<file path="src/rtl/disp_scan_mux_pkg.sv">
// Shared constants and width helpers for the display scan multiplexer.
package disp_scan_mux_pkg;

    localparam logic DP_OFF = 1'b1;

    // Index/counter width that stays at least one bit wide for a range of one.
    function automatic int idx_w(input int n);
        return (n > 1) ? $clog2(n) : 1;
    endfunction

endpackage

</file>
<file path="src/rtl/disp_scan_mux_scan_prescaler.sv">
// Slot counter: counts 0..DIV-1 and flags slot end and the blanking window.
module scan_prescaler
    import disp_scan_mux_pkg::*;
#(
    parameter int DIV   = 50000,
    parameter int BLANK = 500
) (
    input  logic clk,
    input  logic rst,
    input  logic en,
    output logic slot_end,
    output logic in_blank
);

    localparam int CW = idx_w(DIV);

    logic [CW-1:0] cnt;
    logic [CW-1:0] cnt_nxt;

    assign slot_end = en && (cnt == CW'(DIV - 1));

    always_comb begin
        cnt_nxt = cnt;
        if (slot_end) begin
            cnt_nxt = '0;
        end else if (en) begin
            cnt_nxt = cnt + CW'(1);
        end
    end

    // Phase of the count being loaded, so registered outputs line up with cnt.
    assign in_blank = (cnt_nxt < CW'(BLANK));

    always_ff @(posedge clk) begin
        if (rst) begin
            cnt <= '0;
        end else begin
            cnt <= cnt_nxt;
        end
    end

endmodule

</file>
<file path="src/rtl/disp_scan_mux.sv">
// Time-multiplexes NDIG hex digits onto one 7448 decoder bus with per-slot
// blanking, frame snapshots and optional leading-zero suppression.
module disp_scan_mux
    import disp_scan_mux_pkg::*;
#(
    parameter int NDIG  = 4,
    parameter int DIV   = 50000,
    parameter int BLANK = 500
) (
    input  logic              clk,
    input  logic              rst,
    input  logic [4*NDIG-1:0] digits,
    input  logic [NDIG-1:0]   dp_in,
    input  logic              upd,
    input  logic              lzb,
    output logic [3:0]        Z,
    output logic [NDIG-1:0]   an,
    output logic              dp,
    output logic              frame_tick
);

    localparam int              IDXW   = idx_w(NDIG);
    localparam logic [NDIG-1:0] AN_OFF = '1;

    logic              run;
    logic              slot_end;
    logic              in_blank;
    logic              wrap;
    logic [IDXW-1:0]   idx;
    logic [IDXW-1:0]   idx_nxt;
    logic [4*NDIG-1:0] snap;
    logic [4*NDIG-1:0] snap_nxt;
    logic [NDIG-1:0]   dps;
    logic [NDIG-1:0]   dps_nxt;
    logic [NDIG-1:0]   supp;
    logic              show;
    logic [3:0]        z_nxt;
    logic [NDIG-1:0]   an_nxt;
    logic              dp_nxt;

    // The counter holds for the first clock after reset so the scan starts at cnt 0.
    scan_prescaler #(
        .DIV   (DIV),
        .BLANK (BLANK)
    ) u_prescaler (
        .clk      (clk),
        .rst      (rst),
        .en       (run),
        .slot_end (slot_end),
        .in_blank (in_blank)
    );

    assign wrap = slot_end && (idx == IDXW'(NDIG - 1));

    always_comb begin
        idx_nxt = idx;
        if (wrap) begin
            idx_nxt = '0;
        end else if (slot_end) begin
            idx_nxt = idx + IDXW'(1);
        end
    end

    assign snap_nxt = (wrap && upd) ? digits : snap;
    assign dps_nxt  = (wrap && upd) ? dp_in  : dps;

    // Digit i is blanked when it and every higher snapshot digit are zero.
    always_comb begin
        supp = '0;
        for (int i = 1; i < NDIG; i++) begin
            supp[i] = lzb;
            for (int j = i; j < NDIG; j++) begin
                if (snap_nxt[4*j +: 4] != 4'h0) begin
                    supp[i] = 1'b0;
                end
            end
        end
    end

    always_comb begin
        show   = !in_blank && !supp[idx_nxt];
        z_nxt  = snap_nxt[4*idx_nxt +: 4];
        an_nxt = AN_OFF;
        dp_nxt = DP_OFF;
        if (show) begin
            an_nxt[idx_nxt] = 1'b0;
            dp_nxt          = ~dps_nxt[idx_nxt];
        end
    end

    always_ff @(posedge clk) begin
        if (rst) begin
            run        <= 1'b0;
            idx        <= '0;
            snap       <= digits;
            dps        <= dp_in;
            Z          <= 4'h0;
            an         <= AN_OFF;
            dp         <= DP_OFF;
            frame_tick <= 1'b0;
        end else begin
            run        <= 1'b1;
            idx        <= idx_nxt;
            snap       <= snap_nxt;
            dps        <= dps_nxt;
            Z          <= z_nxt;
            an         <= an_nxt;
            dp         <= dp_nxt;
            frame_tick <= wrap;
        end
    end

endmodule

</file>
<file path="config.mk">
export PLATFORM = asap7
export DESIGN_NAME = disp_scan_mux
export DESIGN_NICKNAME = d
export VERILOG_FILES = /design/src/rtl/disp_scan_mux_pkg.sv /design/src/rtl/disp_scan_mux_scan_prescaler.sv /design/src/rtl/disp_scan_mux.sv
export SDC_FILE = /design/constraint.sdc
export NUM_CORES = 1
export LEC_CHECK = 0
export BUFFER_PORTS_ARGS = -buffer_cell BUFx2_ASAP7_75t_R
export CELL_PAD_IN_SITES_DETAIL_PLACEMENT = 1
export CELL_PAD_IN_SITES_GLOBAL_PLACEMENT = 2
export CORE_ASPECT_RATIO = 1.4
export CORE_UTILIZATION = 35
export CORNER = WC
export CTS_BUF_LIST = BUFx8_ASAP7_75t_R
export CTS_CLUSTER_SIZE = 12
export DETAILED_ROUTE_END_ITERATION = 6
export HOLD_SLACK_MARGIN = 8.0
export PLACE_DENSITY_LB_ADDON = 0.1
export SLEW_MARGIN = 20
export SYNTH_ARGS = -nofsm -noshare
export SYNTH_HDL_FRONTEND = slang
export SYNTH_SLANG_ARGS = --single-unit
</file>
<file path="constraint.sdc">
# times in ps, capacitances in fF
create_clock -name clk -period 850 [get_ports clk]
set_input_delay 42.5 -clock clk [delete_from_list [all_inputs] [get_ports clk]]
set_output_delay 42.5 -clock clk [all_outputs]
set_load 0.5 [all_outputs]
</file>
# Word level (Yosys, flattened, before mapping)
# Cells that the tools add are included.
word_totals:
  reg_bits: 49
  in_bits: 24
  output_inout_bits: 10
  elab_cells: 52
classes:
  addsub: 2
  n_lt_le_gt_ge: 3
  n_eq_ne: 2
  shifts: 1
  mux: 21
  bitwise: 3
  reduce_logical: 11
ops:
  columns: ["cell", "count"]
  rows:
  - ["$mux 16", 4]
  - ["$add 16x1->16 const B", 1]
  - ["$eq 16x16->1 const B", 1]
  - ["$lt 16x9->1 const B", 1]
  - ["$shiftx 16x5->4", 1]
  - ["$reduce_bool 4->1", 3]
  - ["$mux 1", 10]
  - ["$mux 4", 2]
  - ["$logic_and 1x1->1", 5]
  - ["$bmux 1 s2", 2]
  - ["$mux 2", 2]
  - ["$not 4->4", 1]
  - ["$lt 2x3->1 const B", 1]
  - ["$add 2x1->2 const B", 1]
  - ["$demux 1 s2", 1]
  - ["$eq 2x2->1 const B", 1]
  - ["$ge 2x1->1 const B", 1]
  - ["$logic_not 1->1", 2]
  - ["$not 1->1", 2]
  - ["$reduce_or 2->1", 1]

# Depth between registers and ports, before layout
# Gate-level depths: netlist (run 1).
depth:
  depth_word: 15
  depth_mapped: 9
  mapped_depth_nobuf: 7

# Modules after synthesis
# Synthesis (run 1) repeated with hierarchy kept, for this count alone.
unflattened:
  cells_unflattened: 295
  area_unflattened_um2: 37.354
by_module_without_submodules:
  columns: ["module", "n_inst", "cells_per_inst", "area_each_um2", "seq_area_each_um2"]
  rows:
  - ["disp_scan_mux", 1, 196, 24.072, 9.623]
  - ["scan_prescaler", 1, 99, 13.282, 4.666]

# Worst setup path before layout (run 1)
# Ideal clock, no wire load.
synth_path:
  kind: "reg2reg"
  start: "reg u_prescaler.cnt[2]"
  end: "reg an[0]"
  setup_ps: 30.9
  t_arrival_ps: 540.8
  required_time_ps: 819.1
  path_slack_ps: 278.3
  stages_incl_launch_ff: 10
  path_buffers: 2
  synth_period_minus_slack_ps: 571.7
  path_cell_list: "DFFHQNx1 OR5x1 BUFx6f OR4x1 OR4x1 BUFx6f NOR2x2 OA221x2 AOI221x1 NAND3x1"
synth_between:
  elab_chain_cells: 15
  word_cells_on_any_way: 33
  classes_between: "add/sub (1); order compare (3); eq/ne (1); mux (15); bitwise (2); reduce/logical (11)"
synth_rtl:
  columns: ["item", "line", "source"]
  rows:
  - ["from (decl)", "disp_scan_mux_scan_prescaler.sv:17", "logic [CW-1:0] cnt;"]
  - ["from (signal assigned)", "disp_scan_mux_scan_prescaler.sv:38", "cnt <= cnt_nxt;"]
  - ["branches (longest 15 deep; another with $add 16x1->16)", null, null]
  - ["to (signal assigned)", "disp_scan_mux.sv:107", "an <= an_nxt;"]
  - ["to (decl)", "disp_scan_mux.sv:17", "output logic [NDIG-1:0] an,"]
# Several ways; the timed one is not identified. The select of a mux whose other input is x is not followed.
# A chain may end at the register's enable or synchronous reset.

# Worst setup path after layout (run 1)
layout_path:
  start: "reg u_prescaler.cnt[2]"
  end: "reg an[3]"
# The elaborated chain is that of the path after synthesis.

==> impl_metrics.csv, run 1 <==
group,metric,value,unit
status,status,"completed",
worst_setup_path,critPathKind,"flip-flop to flip-flop",
clock_network,postCtsHoldBufs,17,
pwr,p_sw,0.02467,mW
logic_synthesis,synthAdderAreaFrac,0,
logic_synthesis,ys.flop_type,"DFFHQNx1",
pwr,powerDensity,2476,nW/um2
place,io_buffers,33,
worst_setup_path,cp_max_fo,12,
clock_network,htreeDepth,2,
worst_hold_path,hold_class,"input port to flip-flop",
clock_network,post_cts_resized,0,
worst_setup_path,cp_common_cell,"OR4x1",
die,io_pins,34,
flow_run,maxCapViolCount,0,
worst_setup_path,cp-start-kind,"flip-flop",
drt,dr.pass1.iters,3,
worst_setup_path,crit_chain,"OR5x1 -> OR4x1 -> OR4x1 -> AND5x1 -> OA221x2 -> AOI221x1 -> NAND2x1",
worst_hold_path,min-delay-start,"rst",
drt,antenna_left,0,
clock_network,root_buffer,"BUFx8",
die,die_h,14.02,um
logic_synthesis,netlist_area,36.10,um2
drt,wire_per_inst,1.850,um
logic_synthesis,synthSimpleGateAreaFrac,0.3203,
grt,grt_pass1_vias,2574,
drt,drt_iter0_markers,48,
timing,finalSetupViolations,0,
die,die_w,10.58,um
grt,grt_pass1_wl,1217,um
clock_network,clockBufferDepth,2,
die,num_rows,44,
pwr,comb_power_share,0.115,
drt,routed-via-count,2522,
worst_setup_path,arrival,712,ps
timing,fin_skew,4.299,ps
drt,drcViolationCount,0,
timing,fmax,1538,MHz
timing,period_share,0.7649,
logic_synthesis,avgSynthCellArea,0.1313,um2
drt,finalWirelength,762,um
clock_network,worstSkewPairLatency,70,ps
worst_setup_path,endpoint_kind,"flip-flop",
worst_setup_path,reg2reg_depth,7,
finish,nNetsFinal,348,
logic_synthesis,synth_warnings,1,
drt,wl_m3,427,um
place,detailed_place.area,39.95,um2
drt,wl_m4,31,um
finish,areaGrowthSynthToFinish,17.29,%
die,coreArea,101.4,um2
worst_setup_path,r2r-end,"an[3]$_SDFF_PP1_",
logic_synthesis,synth_comb_area_leader,"simple AND/OR/NAND/NOR gates",
timing,post-route-min-period,650.2,ps
clock_network,cts_tree,"built",
die,start_util,0.3562,
worst_hold_path,whs_endpoint,"Z[3]$_SDFF_PP0_",
finish,stdcell_count,412,
clock_network,clk_pin_slew,27,ps
pwr,power.static_leakage,490.2,nW
logic_synthesis,synth_seq_cells,49,
finish,n_antenna_cell,0,
worst_setup_path,cpPeakStageDelay,118,ps
logic_synthesis,synth_nets,299,
pwr,vdd_drop_max,0.8530,mV
worst_setup_path,critPathSlowestCell,"OR4x1",
place,numPlacedInstances,386,
logic_synthesis,synth_compound_area_frac,0.1910,
clock_network,cts.sinks,49,
grt,gr-total-overflow,0,
logic_synthesis,async_flop_share,0,
drt,drt-m2-wl,272,um
timing,tns,0,ps
timing,maxSlewHeadroom,0.4711,
worst_hold_path,whs_path_depth,2,
finish,fin_area,42.34,um2
timing,tightest_slew,169.3,ps
grt,grt_use_total,0.06607,
grt,grt_max_degree,26,
pwr,seqPwrFrac,0.564,
logic_synthesis,synth_xor_area_frac,0.02666,
finish,final_core_util,0.4177,
place,globalplace.congestion,0.5356,
place,dp_hpwl,579.2,um
timing,hold_viol,0,
clock_network,cts_buffers,5,
timing,drv_slew,0,
worst_setup_path,rrSetupSlack,200,ps
logic_synthesis,synth_seq_area_share,0.3958,
drt,via_per_inst,6.121,
pwr,p_int,0.07967,mW
die,dieArea,148.3,um2
logic_synthesis,syn_inst,275,
pwr,swShare,0.2353,
worst_setup_path,r2r_start,"u_prescaler.cnt[2]$_SDFF_PP0_",
timing,rsz0062_at_grt,"false",
finish,drive_above_1_share,0.3519,
logic_synthesis,yosysUniqueCellTypes,38,
clock_network,postCtsSetupBuffers,0,
pwr,clockPowerShare,0.321,
worst_setup_path,worstPathRequired,912,ps
-- routing by layer --
| metal | up-vias | share of wire | track usage |
|---|---|---|---|
| M7 | - | 0 | 0 |
| M6 | 0 | 0 | 0 |
| M5 | 0 | 0.041 | 0.02447 |
| M4 | 28 | 0.041 | 0.01760 |
| M3 | 72 | 0.56 | 0.1545 |
| M2 | 1367 | 0.36 | 0.1196 |
| M1 | 1055 | - | - |
-- how the worst max path moves through the flow --
| stage | start | endpoint | cells past startpoint |
|---|---|---|---|
| 3_5_place_dp | u_prescaler.cnt[2]$_SDFF_PP0_ | snap[12]$_DFF_P_ | 6 |
| 6_report | u_prescaler.cnt[2]$_SDFF_PP0_ | an[3]$_SDFF_PP1_ | 7 |
| 3_3_place_gp | u_prescaler.cnt[2]$_SDFF_PP0_ | snap[12]$_DFF_P_ | 6 |
| 2_1_floorplan | u_prescaler.cnt[2]$_SDFF_PP0_ | an[0]$_SDFF_PP1_ | 9 |
| 5_1_grt | u_prescaler.cnt[2]$_SDFF_PP0_ | snap[14]$_DFF_P_ | 7 |
| 4_1_cts | u_prescaler.cnt[2]$_SDFF_PP0_ | an[3]$_SDFF_PP1_ | 7 |
-- placed cells by master, fill, tap and decap left out, drive strengths merged, types with 5 or more instances in the layout --
master	instances
OAI21	5
OA21	12
INV	26
OR5	5
AND2	10
OA211	6
AO21	25
AND3	24
OR4	7
NAND2	16
DFFHQN	49
NOR2	29
OR3	9
BUF	60
OR2	8
-- final cells by class --
class	instances	area (um2)
clock buffers	5	0.8748
multi-input cells	189	19.42
inverters	24	1.050
flip-flops and latches	49	14.29
fillers	678	59.02
repair buffers	55	4.010
well taps	88	2.566
clock inverters	2	0.1312
-- synthesized netlist by cell type, types with 3 or more instances --
| cell type | number | area [um2] |
|---|---|---|
| BUFx3 | 3 | 0.2624 |
| AND5x1 | 4 | 0.4666 |
| NAND2x1 | 15 | 1.312 |
| AND3x1 | 24 | 2.100 |
| OA21x2 | 12 | 1.225 |
| AND4x1 | 4 | 0.4082 |
| OR3x1 | 8 | 0.6998 |
| OA22x2 | 4 | 0.5832 |
| BUFx6f | 3 | 0.4374 |
| OR2x2 | 7 | 0.6124 |
| BUFx2 | 4 | 0.2916 |
| OR5x1 | 5 | 0.5832 |
| AND2x2 | 10 | 0.8748 |
| XOR2x2 | 4 | 0.6415 |
| DFFHQNx1 | 49 | 14.29 |
| NOR2x1 | 28 | 2.449 |
| AO21x1 | 25 | 2.187 |
| OA211x2 | 6 | 0.6998 |
| NOR3x1 | 3 | 0.4811 |
| OR4x1 | 5 | 0.5103 |
| INVx1 | 24 | 1.050 |
| OAI21x1 | 5 | 0.5832 |
-- power groups by stage --
stage          Clock (mW)  Sequential, mW  Combinational (mW)
2_1_floorplan           0          0.0603             0.00837
3_3_place_gp            0          0.0610              0.0109
3_5_place_dp            0          0.0610              0.0110
4_1_cts            0.0347          0.0592              0.0121
5_1_grt            0.0358          0.0593              0.0128
6_report           0.0336          0.0591              0.0121
-- state kept, by name, summed over array words and instances (netlist names) --
| signal | flops |
|---|---|
| Z | 4 |
| an | 4 |
| dp | 1 |
| dps | 4 |
| frame_tick | 1 |
| idx | 2 |
| run | 1 |
| snap | 16 |
| u_prescaler.cnt | 16 |
-- critical path: cells and delay by family, from the launching register on --
kind,cells,cell delay [ps]
AO/OA/AOI/OAI,2,123
AND/OR/NAND/NOR,5,409
flip-flops,1,106
-- through the flow --
stage | hold slack (ps) | setup WS [ps] | total power, mW
after detailed placement | 81.27 | 198.9 | 0.07195
after floorplan | 55.22 | 278.3 | 0.06869
after global routing | 19.36 | 172.9 | 0.1080
after CTS | 8.514 | 194.2 | 0.1059
after global placement | 81.30 | 208.4 | 0.07188
final | 17.81 | 199.8 | 0.1048
-- kinds of logic (layout without fill, tap and decap cells) --
family          Yosys count  count (layout)
simple gates            121             121
compound gates           62              62
flops                    49              49
buf+inv                  37              86
xor+xnor                  6               6
(Power assumes the default switching activity.)
==> run 2: changes to the inputs <==
--- a/config.mk
+++ b/config.mk
@@ -5,6 +5,7 @@
 export SDC_FILE = /design/constraint.sdc
 export NUM_CORES = 1
 export LEC_CHECK = 0
+export ABC_AREA = 1
 export BUFFER_PORTS_ARGS = -buffer_cell BUFx2_ASAP7_75t_R
 export CELL_PAD_IN_SITES_DETAIL_PLACEMENT = 1
 export CELL_PAD_IN_SITES_GLOBAL_PLACEMENT = 2
==> constraint.sdc (replaced) <==
# times in ps, capacitances in fF
create_clock -name clk -period 680 [get_ports clk]
set_input_delay 34 -clock clk [delete_from_list [all_inputs] [get_ports clk]]
set_output_delay 34 -clock clk [all_outputs]
set_load 0.5 [all_outputs]
==> run 2 against run 1 <==
  * Sequential power grew 22%
  * Via count grew 16%
  * Setup slack lost 120 ps
  * Sequential share of layout area shrank 7.5 points
  * Clock skew shrank 0.14 ps
  * Final cell count grew 29%
  * Critical endpoint is now dp$_SDFF_PP1_
==> impl_metrics.csv, run 2 <==
group,metric,value,unit
grt,grt_pass1_vias,3227,
timing,post-route-min-period,595.7,ps
worst_setup_path,r2r-end,"dp$_SDFF_PP1_",
logic_synthesis,synth_seq_cells,49,
place,globalplace.congestion,0.5206,
status,status,"completed",
drt,drcViolationCount,0,
worst_setup_path,cp_max_fo,23,
worst_setup_path,r2r_start,"run$_DFF_P_",
drt,routed-via-count,2930,
finish,nNetsFinal,456,
die,dieArea,188.1,um2
worst_setup_path,worstPathRequired,729,ps
finish,drive_above_1_share,0.2656,
worst_setup_path,cp_common_cell,"NAND2x2",
die,coreArea,132.7,um2
clock_network,clk_pin_slew,29,ps
timing,finalSetupViolations,0,
timing,rsz0062_at_grt,"false",
place,dp_hpwl,764.8,um
die,die_h,15.83,um
pwr,power.static_leakage,591.7,nW
timing,hold_viol,0,
timing,tns,0,ps
drt,dr.pass1.iters,3,
worst_setup_path,rrSetupSlack,84,ps
drt,antenna_left,0,
worst_hold_path,hold_class,"input port to flip-flop",
worst_setup_path,cp-endpoint,"dp$_SDFF_PP1_",
timing,whs,9.191,ps
logic_synthesis,synthTopCellsByCount,"NOR2x1, NAND2x1, DFFHQNx1",
worst_setup_path,cpPeakStageDelay,124,ps
timing,fmax,1679,MHz
grt,grt_pass1_wl,1538,um
finish,areaGrowthSynthToFinish,13.96,%
finish,n_antenna_cell,0,
place,numPlacedInstances,505,
pwr,powerDensity,2561,nW/um2
logic_synthesis,synthTopCellsByArea,"DFFHQNx1, NOR2x1, NAND2x1",
worst_setup_path,critPathKind,"flip-flop to flip-flop",
clock_network,cts_tree,"built",
logic_synthesis,avgSynthCellArea,0.1236,um2
worst_setup_path,cp-start-kind,"flip-flop",
logic_synthesis,synth_most_common_cell,"NOR2x1",
drt,via_per_inst,5.497,
worst_setup_path,arrival,644,ps
worst_setup_path,endpoint_kind,"flip-flop",
drt,wire_per_inst,1.734,um
logic_synthesis,ys.flop_type,"DFFHQNx1",
logic_synthesis,syn_inst,387,
clock_network,cts.sinks,49,
logic_synthesis,netlist_area,47.82,um2
logic_synthesis,async_flop_share,0,
clock_network,post_cts_resized,0,
die,die_w,11.88,um
clock_network,worstSkewPairLatency,71,ps
finish,nFillCells,877,
grt,gr-total-overflow,0,
clock_network,clockBufferDepth,2,
logic_synthesis,synth_nets,411,
finish,final_cell_mix,"NOR2x1, NAND2x1, BUFx2, DFFHQNx1, INVx1",
die,io_pins,34,
pwr,vdd_drop_max,1.098,mV
drt,drt_iter0_markers,37,
die,num_rows,50,
logic_synthesis,yosysUniqueCellTypes,29,
finish,reg_top3,"snap x16, u_prescaler.cnt x16",
grt,grt_max_degree,43,
timing,drv_slew,0,
place,io_buffers,33,
timing,period_share,0.8760,
logic_synthesis,synth_top_area_share,0.2988,
place,place_ws,81.79,ps
logic_synthesis,synth_warnings,1,
finish,stdcell_count,533,
worst_setup_path,reg2reg_depth,10,
flow_run,maxCapViolCount,0,
drt,finalWirelength,924,um
logic_synthesis,synth_area_leader_cell,"DFFHQNx1",
timing,maxSlewHeadroom,0.3776,
worst_setup_path,crit_chain,"NOR2x1 -> NAND2x2 -> NOR3x2 -> NAND2x2 -> NAND2x1 -> NAND2x1 -> AOI21x1 -> NOR3x1 -> NAND2x2 -> NAND3x1",
timing,fin_skew,4.159,ps
clock_network,cts_buffers,5,
finish,final_common_cell,"NOR2x1",
die,start_util,0.3604,
worst_setup_path,startpoint,"run$_DFF_P_",
worst_setup_path,critPathSlowestCell,"DFFHQNx1",
timing,tightest_slew,199.2,ps
clock_network,root_buffer,"BUFx8",
timing,setup_slack,84.30,ps
clock_network,htreeDepth,2,
logic_synthesis,synth_seq_area_share,0.2988,
grt,grt_use_total,0.06544,
[run 2: where the power goes]
group          switching (mW)  leakage (nW)  internal (mW)
registers             0.00187           140         0.0703
logic                  0.0104           430        0.00945
clock network          0.0250          21.6         0.0220
[run 2: critical path, delay by kind of cell, from the launching register on]
family / cells / cell delay, ps
flip-flops: 1 / 124
AND/OR/NAND/NOR: 9 / 413
AO/OA/AOI/OAI: 1 / 27
[run 2: cells by family after synthesis]
family	share of synthesized area
DFF	0.2988
xor gates and xnor gates	0.02348
buffers and inverters	0.07500
AOI/OAI and AO/OA	0.1720
and+or+nand+nor	0.4308
[run 2: worst min-delay path by stage]
stage | startpoint | to | slack, ps | depth (start not counted)
2_1_floorplan | dp_in[0] | dps[0]$_DFF_P_ | 46 | 1
5_1_grt | rst | Z[2]$_SDFF_PP0_ | 13 | 2
3_5_place_dp | digits[10] | snap[10]$_DFF_P_ | 73 | 2
3_3_place_gp | digits[11] | snap[11]$_DFF_P_ | 73 | 2
4_1_cts | rst | Z[2]$_SDFF_PP0_ | 9 | 2
6_report | rst | Z[2]$_SDFF_PP0_ | 9 | 2
[run 2: final cells by class]
type                       count  area, um2  share of cell area
multi-input combinational    278      29.95              0.5495
tap                          100      2.916             0.05350
sequential                    49      14.29              0.2622
inverter                      43      1.925             0.03531
clock inverter                 3     0.5103            0.009363
timing repair buffer          55      4.039             0.07410
clock buffer                   5     0.8748             0.01605
[run 2: per-layer routing]
metal / up-vias / routed length (um) / GRT usage / share of wire
M5: 0 / 24 / 0.01763 / 0.026
M4: 25 / 27 / 0.01371 / 0.029
M7: - / 0 / 0 / 0
M1: 1312 / - / - / -
M6: 0 / 0 / 0 / 0
M2: 1541 / 346 / 0.1269 / 0.37
M3: 52 / 526 / 0.1541 / 0.57
[run 2: timing repair]
| item | in CTS | in global routing |
|---|---|---|
| hold endpoints to repair | 20 | 0 |
| hold buffers | 20 | 0 |
| setup buffers | 0 | 0 |
[run 2: metrics by stage]
stage	cell area, um2	util	power [mW]
floorplan	47.82	-	0.08945
global placement	51.66	0.3893	0.09365
detailed placement	51.66	0.3893	0.09376
CTS	54.50	0.4108	0.1419
global route	54.50	0.4108	0.1450
finish	54.50	0.4108	0.1396
==> run 3: changes to the inputs <==
--- a/config.mk
+++ b/config.mk
@@ -5,10 +5,7 @@
 export SDC_FILE = /design/constraint.sdc
 export NUM_CORES = 1
 export LEC_CHECK = 0
-export ABC_AREA = 1
 export BUFFER_PORTS_ARGS = -buffer_cell BUFx2_ASAP7_75t_R
-export CELL_PAD_IN_SITES_DETAIL_PLACEMENT = 1
-export CELL_PAD_IN_SITES_GLOBAL_PLACEMENT = 2
 export CORE_ASPECT_RATIO = 1.4
 export CORE_UTILIZATION = 35
 export CORNER = WC
@@ -16,7 +13,6 @@
 export CTS_CLUSTER_SIZE = 12
 export DETAILED_ROUTE_END_ITERATION = 6
 export HOLD_SLACK_MARGIN = 8.0
-export PLACE_DENSITY_LB_ADDON = 0.1
 export SLEW_MARGIN = 20
 export SYNTH_ARGS = -nofsm -noshare
 export SYNTH_HDL_FRONTEND = slang
==> run 3 against run 2 <==
  * Worst hold slack improved by 9.6 ps
  * Non-clock buffer count is 4 higher
  * Global-route usage shrank 0.50 points
  * Clock power is 11% lower
  * Cell area decreased by 22%
  * Clock-buffer cell count did not move
  * Die area is 21% lower
  * Combinational power fell by 26%
  * Register-to-register slack got worse by 23 ps
==> impl_metrics.csv, run 3 (synthesis results as in run 1) <==
group,metric,value,unit
status,status,"completed",
drt,drt_iter0_markers,68,
drt,via_per_inst,5.981,
timing,drv_slew,0,
finish,reg_top3,"snap x16, u_prescaler.cnt x16",
finish,fin_area,42.66,um2
drt,drcViolationCount,0,
worst_setup_path,r2r_start,"u_prescaler.cnt[2]$_SDFF_PP0_",
pwr,swShare,0.2339,
clock_network,worstSkewPairLatency,70,ps
timing,finalSetupViolations,0,
place,io_buffers,33,
clock_network,root_buffer,"BUFx8",
worst_setup_path,worstPathRequired,741,ps
worst_setup_path,cpPeakStageDelay,122,ps
die,coreArea,101.4,um2
worst_setup_path,cp_common_cell,"OR4x1",
clock_network,cts.sinks,49,
clock_network,cts_tree,"built",
worst_setup_path,critPathSlowestCell,"OR4x1",
die,die_h,14.02,um
die,dieArea,148.3,um2
place,dp_hpwl,538.1,um
drt,finalWirelength,699,um
die,num_rows,44,
pwr,clockPowerShare,0.321,
pwr,p_int,0.09968,mW
grt,grt_use_total,0.06045,
finish,final_cell_mix,"BUFx2, DFFHQNx1, NOR2x1, INVx1, AO21x1",
timing,post-route-min-period,618.5,ps
drt,wire_per_inst,1.676,um
drt,antenna_left,0,
worst_setup_path,startpoint,"u_prescaler.cnt[2]$_SDFF_PP0_",
timing,tns,0,ps
grt,grt_pass1_wl,1145,um
drt,routed-via-count,2494,
worst_setup_path,arrival,679,ps
worst_setup_path,endpoint_kind,"flip-flop",
die,start_util,0.3562,
clock_network,postCtsSetupBuffers,0,
timing,fin_skew,4.389,ps
finish,final_common_cell,"BUFx2",
worst_setup_path,crit_chain,"OR5x1 -> OR4x1 -> OR4x1 -> AND5x1 -> OA221x2 -> AOI221x1 -> NAND2x1",
timing,rsz0062_at_grt,"false",
finish,drive_above_1_share,0.3587,
pwr,powerDensity,3065,nW/um2
die,die_w,10.58,um
worst_setup_path,critPathKind,"flip-flop to flip-flop",
clock_network,htreeDepth,2,
timing,fmax,1617,MHz
finish,n_antenna_cell,0,
worst_hold_path,hold_class,"input port to flip-flop",
grt,gr-total-overflow,0,
clock_network,clockBufferDepth,2,
die,io_pins,34,
pwr,comb_power_share,0.115,
pwr,seqPwrFrac,0.565,
grt,grt_max_degree,20,
timing,tightest_slew,180.0,ps
worst_setup_path,cp-start-kind,"flip-flop",
finish,nFillCells,528,
place,detailed_place.area,40.17,um2
drt,dr.pass1.iters,3,
flow_run,maxCapViolCount,0,
worst_hold_path,min-delay-start,"digits[12]",
clock_network,cts_buffers,5,
finish,areaGrowthSynthToFinish,18.17,%
pwr,power.static_leakage,496.5,nW
timing,hold_viol,0,
pwr,vdd_drop_max,1.049,mV
grt,grt_pass1_vias,2496,
place,globalplace.congestion,0.5500,
timing,maxSlewHeadroom,0.4375,
timing,period_share,0.9096,
finish,nNetsFinal,352,
pwr,p_sw,0.03058,mW
worst_setup_path,cp_max_fo,12,
clock_network,clk_pin_slew,27,ps
run 3: critical path: cells and delay by family, from the launching register on:
family,cells,cell delay [ps]
simple gates,5,375
flops,1,106
compound gates,2,124
run 3: final timing paths:
path	endpoint	slack, ps	cells past startpoint
setup / recovery	an[2]$_SDFF_PP1_	61	7
hold / removal	snap[12]$_DFF_P_	19	3
setup reg to reg	an[2]$_SDFF_PP1_	61	7
hold reg to reg	u_prescaler.cnt[9]$_SDFF_PP0_	109	2
run 3: power groups by stage:
stage | clock network, mW | registers (mW) | logic [mW]
after CTS | 0.0428 | 0.0738 | 0.0150
after detailed placement | 0 | 0.0760 | 0.0135
after global placement | 0 | 0.0761 | 0.0134
final | 0.0419 | 0.0738 | 0.0150
after floorplan | 0 | 0.0754 | 0.0104
after global routing | 0.0446 | 0.0741 | 0.0158
run 3: area by class of cell:
type,count,area (um2),area share
well taps,88,2.566,0.06015
inverters,24,1.050,0.02461
repair buffers,59,4.301,0.1008
multi-input cells,189,19.42,0.4552
flip-flops and latches,49,14.29,0.3349
clock inverters,3,0.1604,0.003759
clock buffers,5,0.8748,0.02051
run 3: repair_timing:
item / 4_1_cts / 5_1_grt
hold endpoints to repair: 19 / 1
resized for setup: 0 / 0
hold buffers: 19 / 1
run 3: stage by stage:
| step | instances | setup slack [ps] | utilization | hold WS (ps) | power, mW |
|---|---|---|---|---|---|
| after CTS | 416 | 65.54 | 0.4202 | 8.051 | 0.1317 |
| after global placement | 389 | 82.71 | 0.3963 | 72.57 | 0.08948 |
| after detailed placement | 389 | 72.20 | 0.3963 | 72.95 | 0.08952 |
| final | 417 | 61.48 | 0.4209 | 18.74 | 0.1308 |
| after floorplan | 275 | 108.3 | - | 46.72 | 0.08575 |
| after global routing | 417 | 44.32 | 0.4209 | 17.40 | 0.1345 |
run 3: per-layer routing:
layer / up-vias / wire length [um] / global-route usage
M1: 1064 / - / -
M4: 27 / 36 / 0.01567
M2: 1314 / 239 / 0.1049
M7: - / 0 / 0
M5: 0 / 33 / 0.02728
M6: 0 / 0 / 0
M3: 89 / 390 / 0.1419
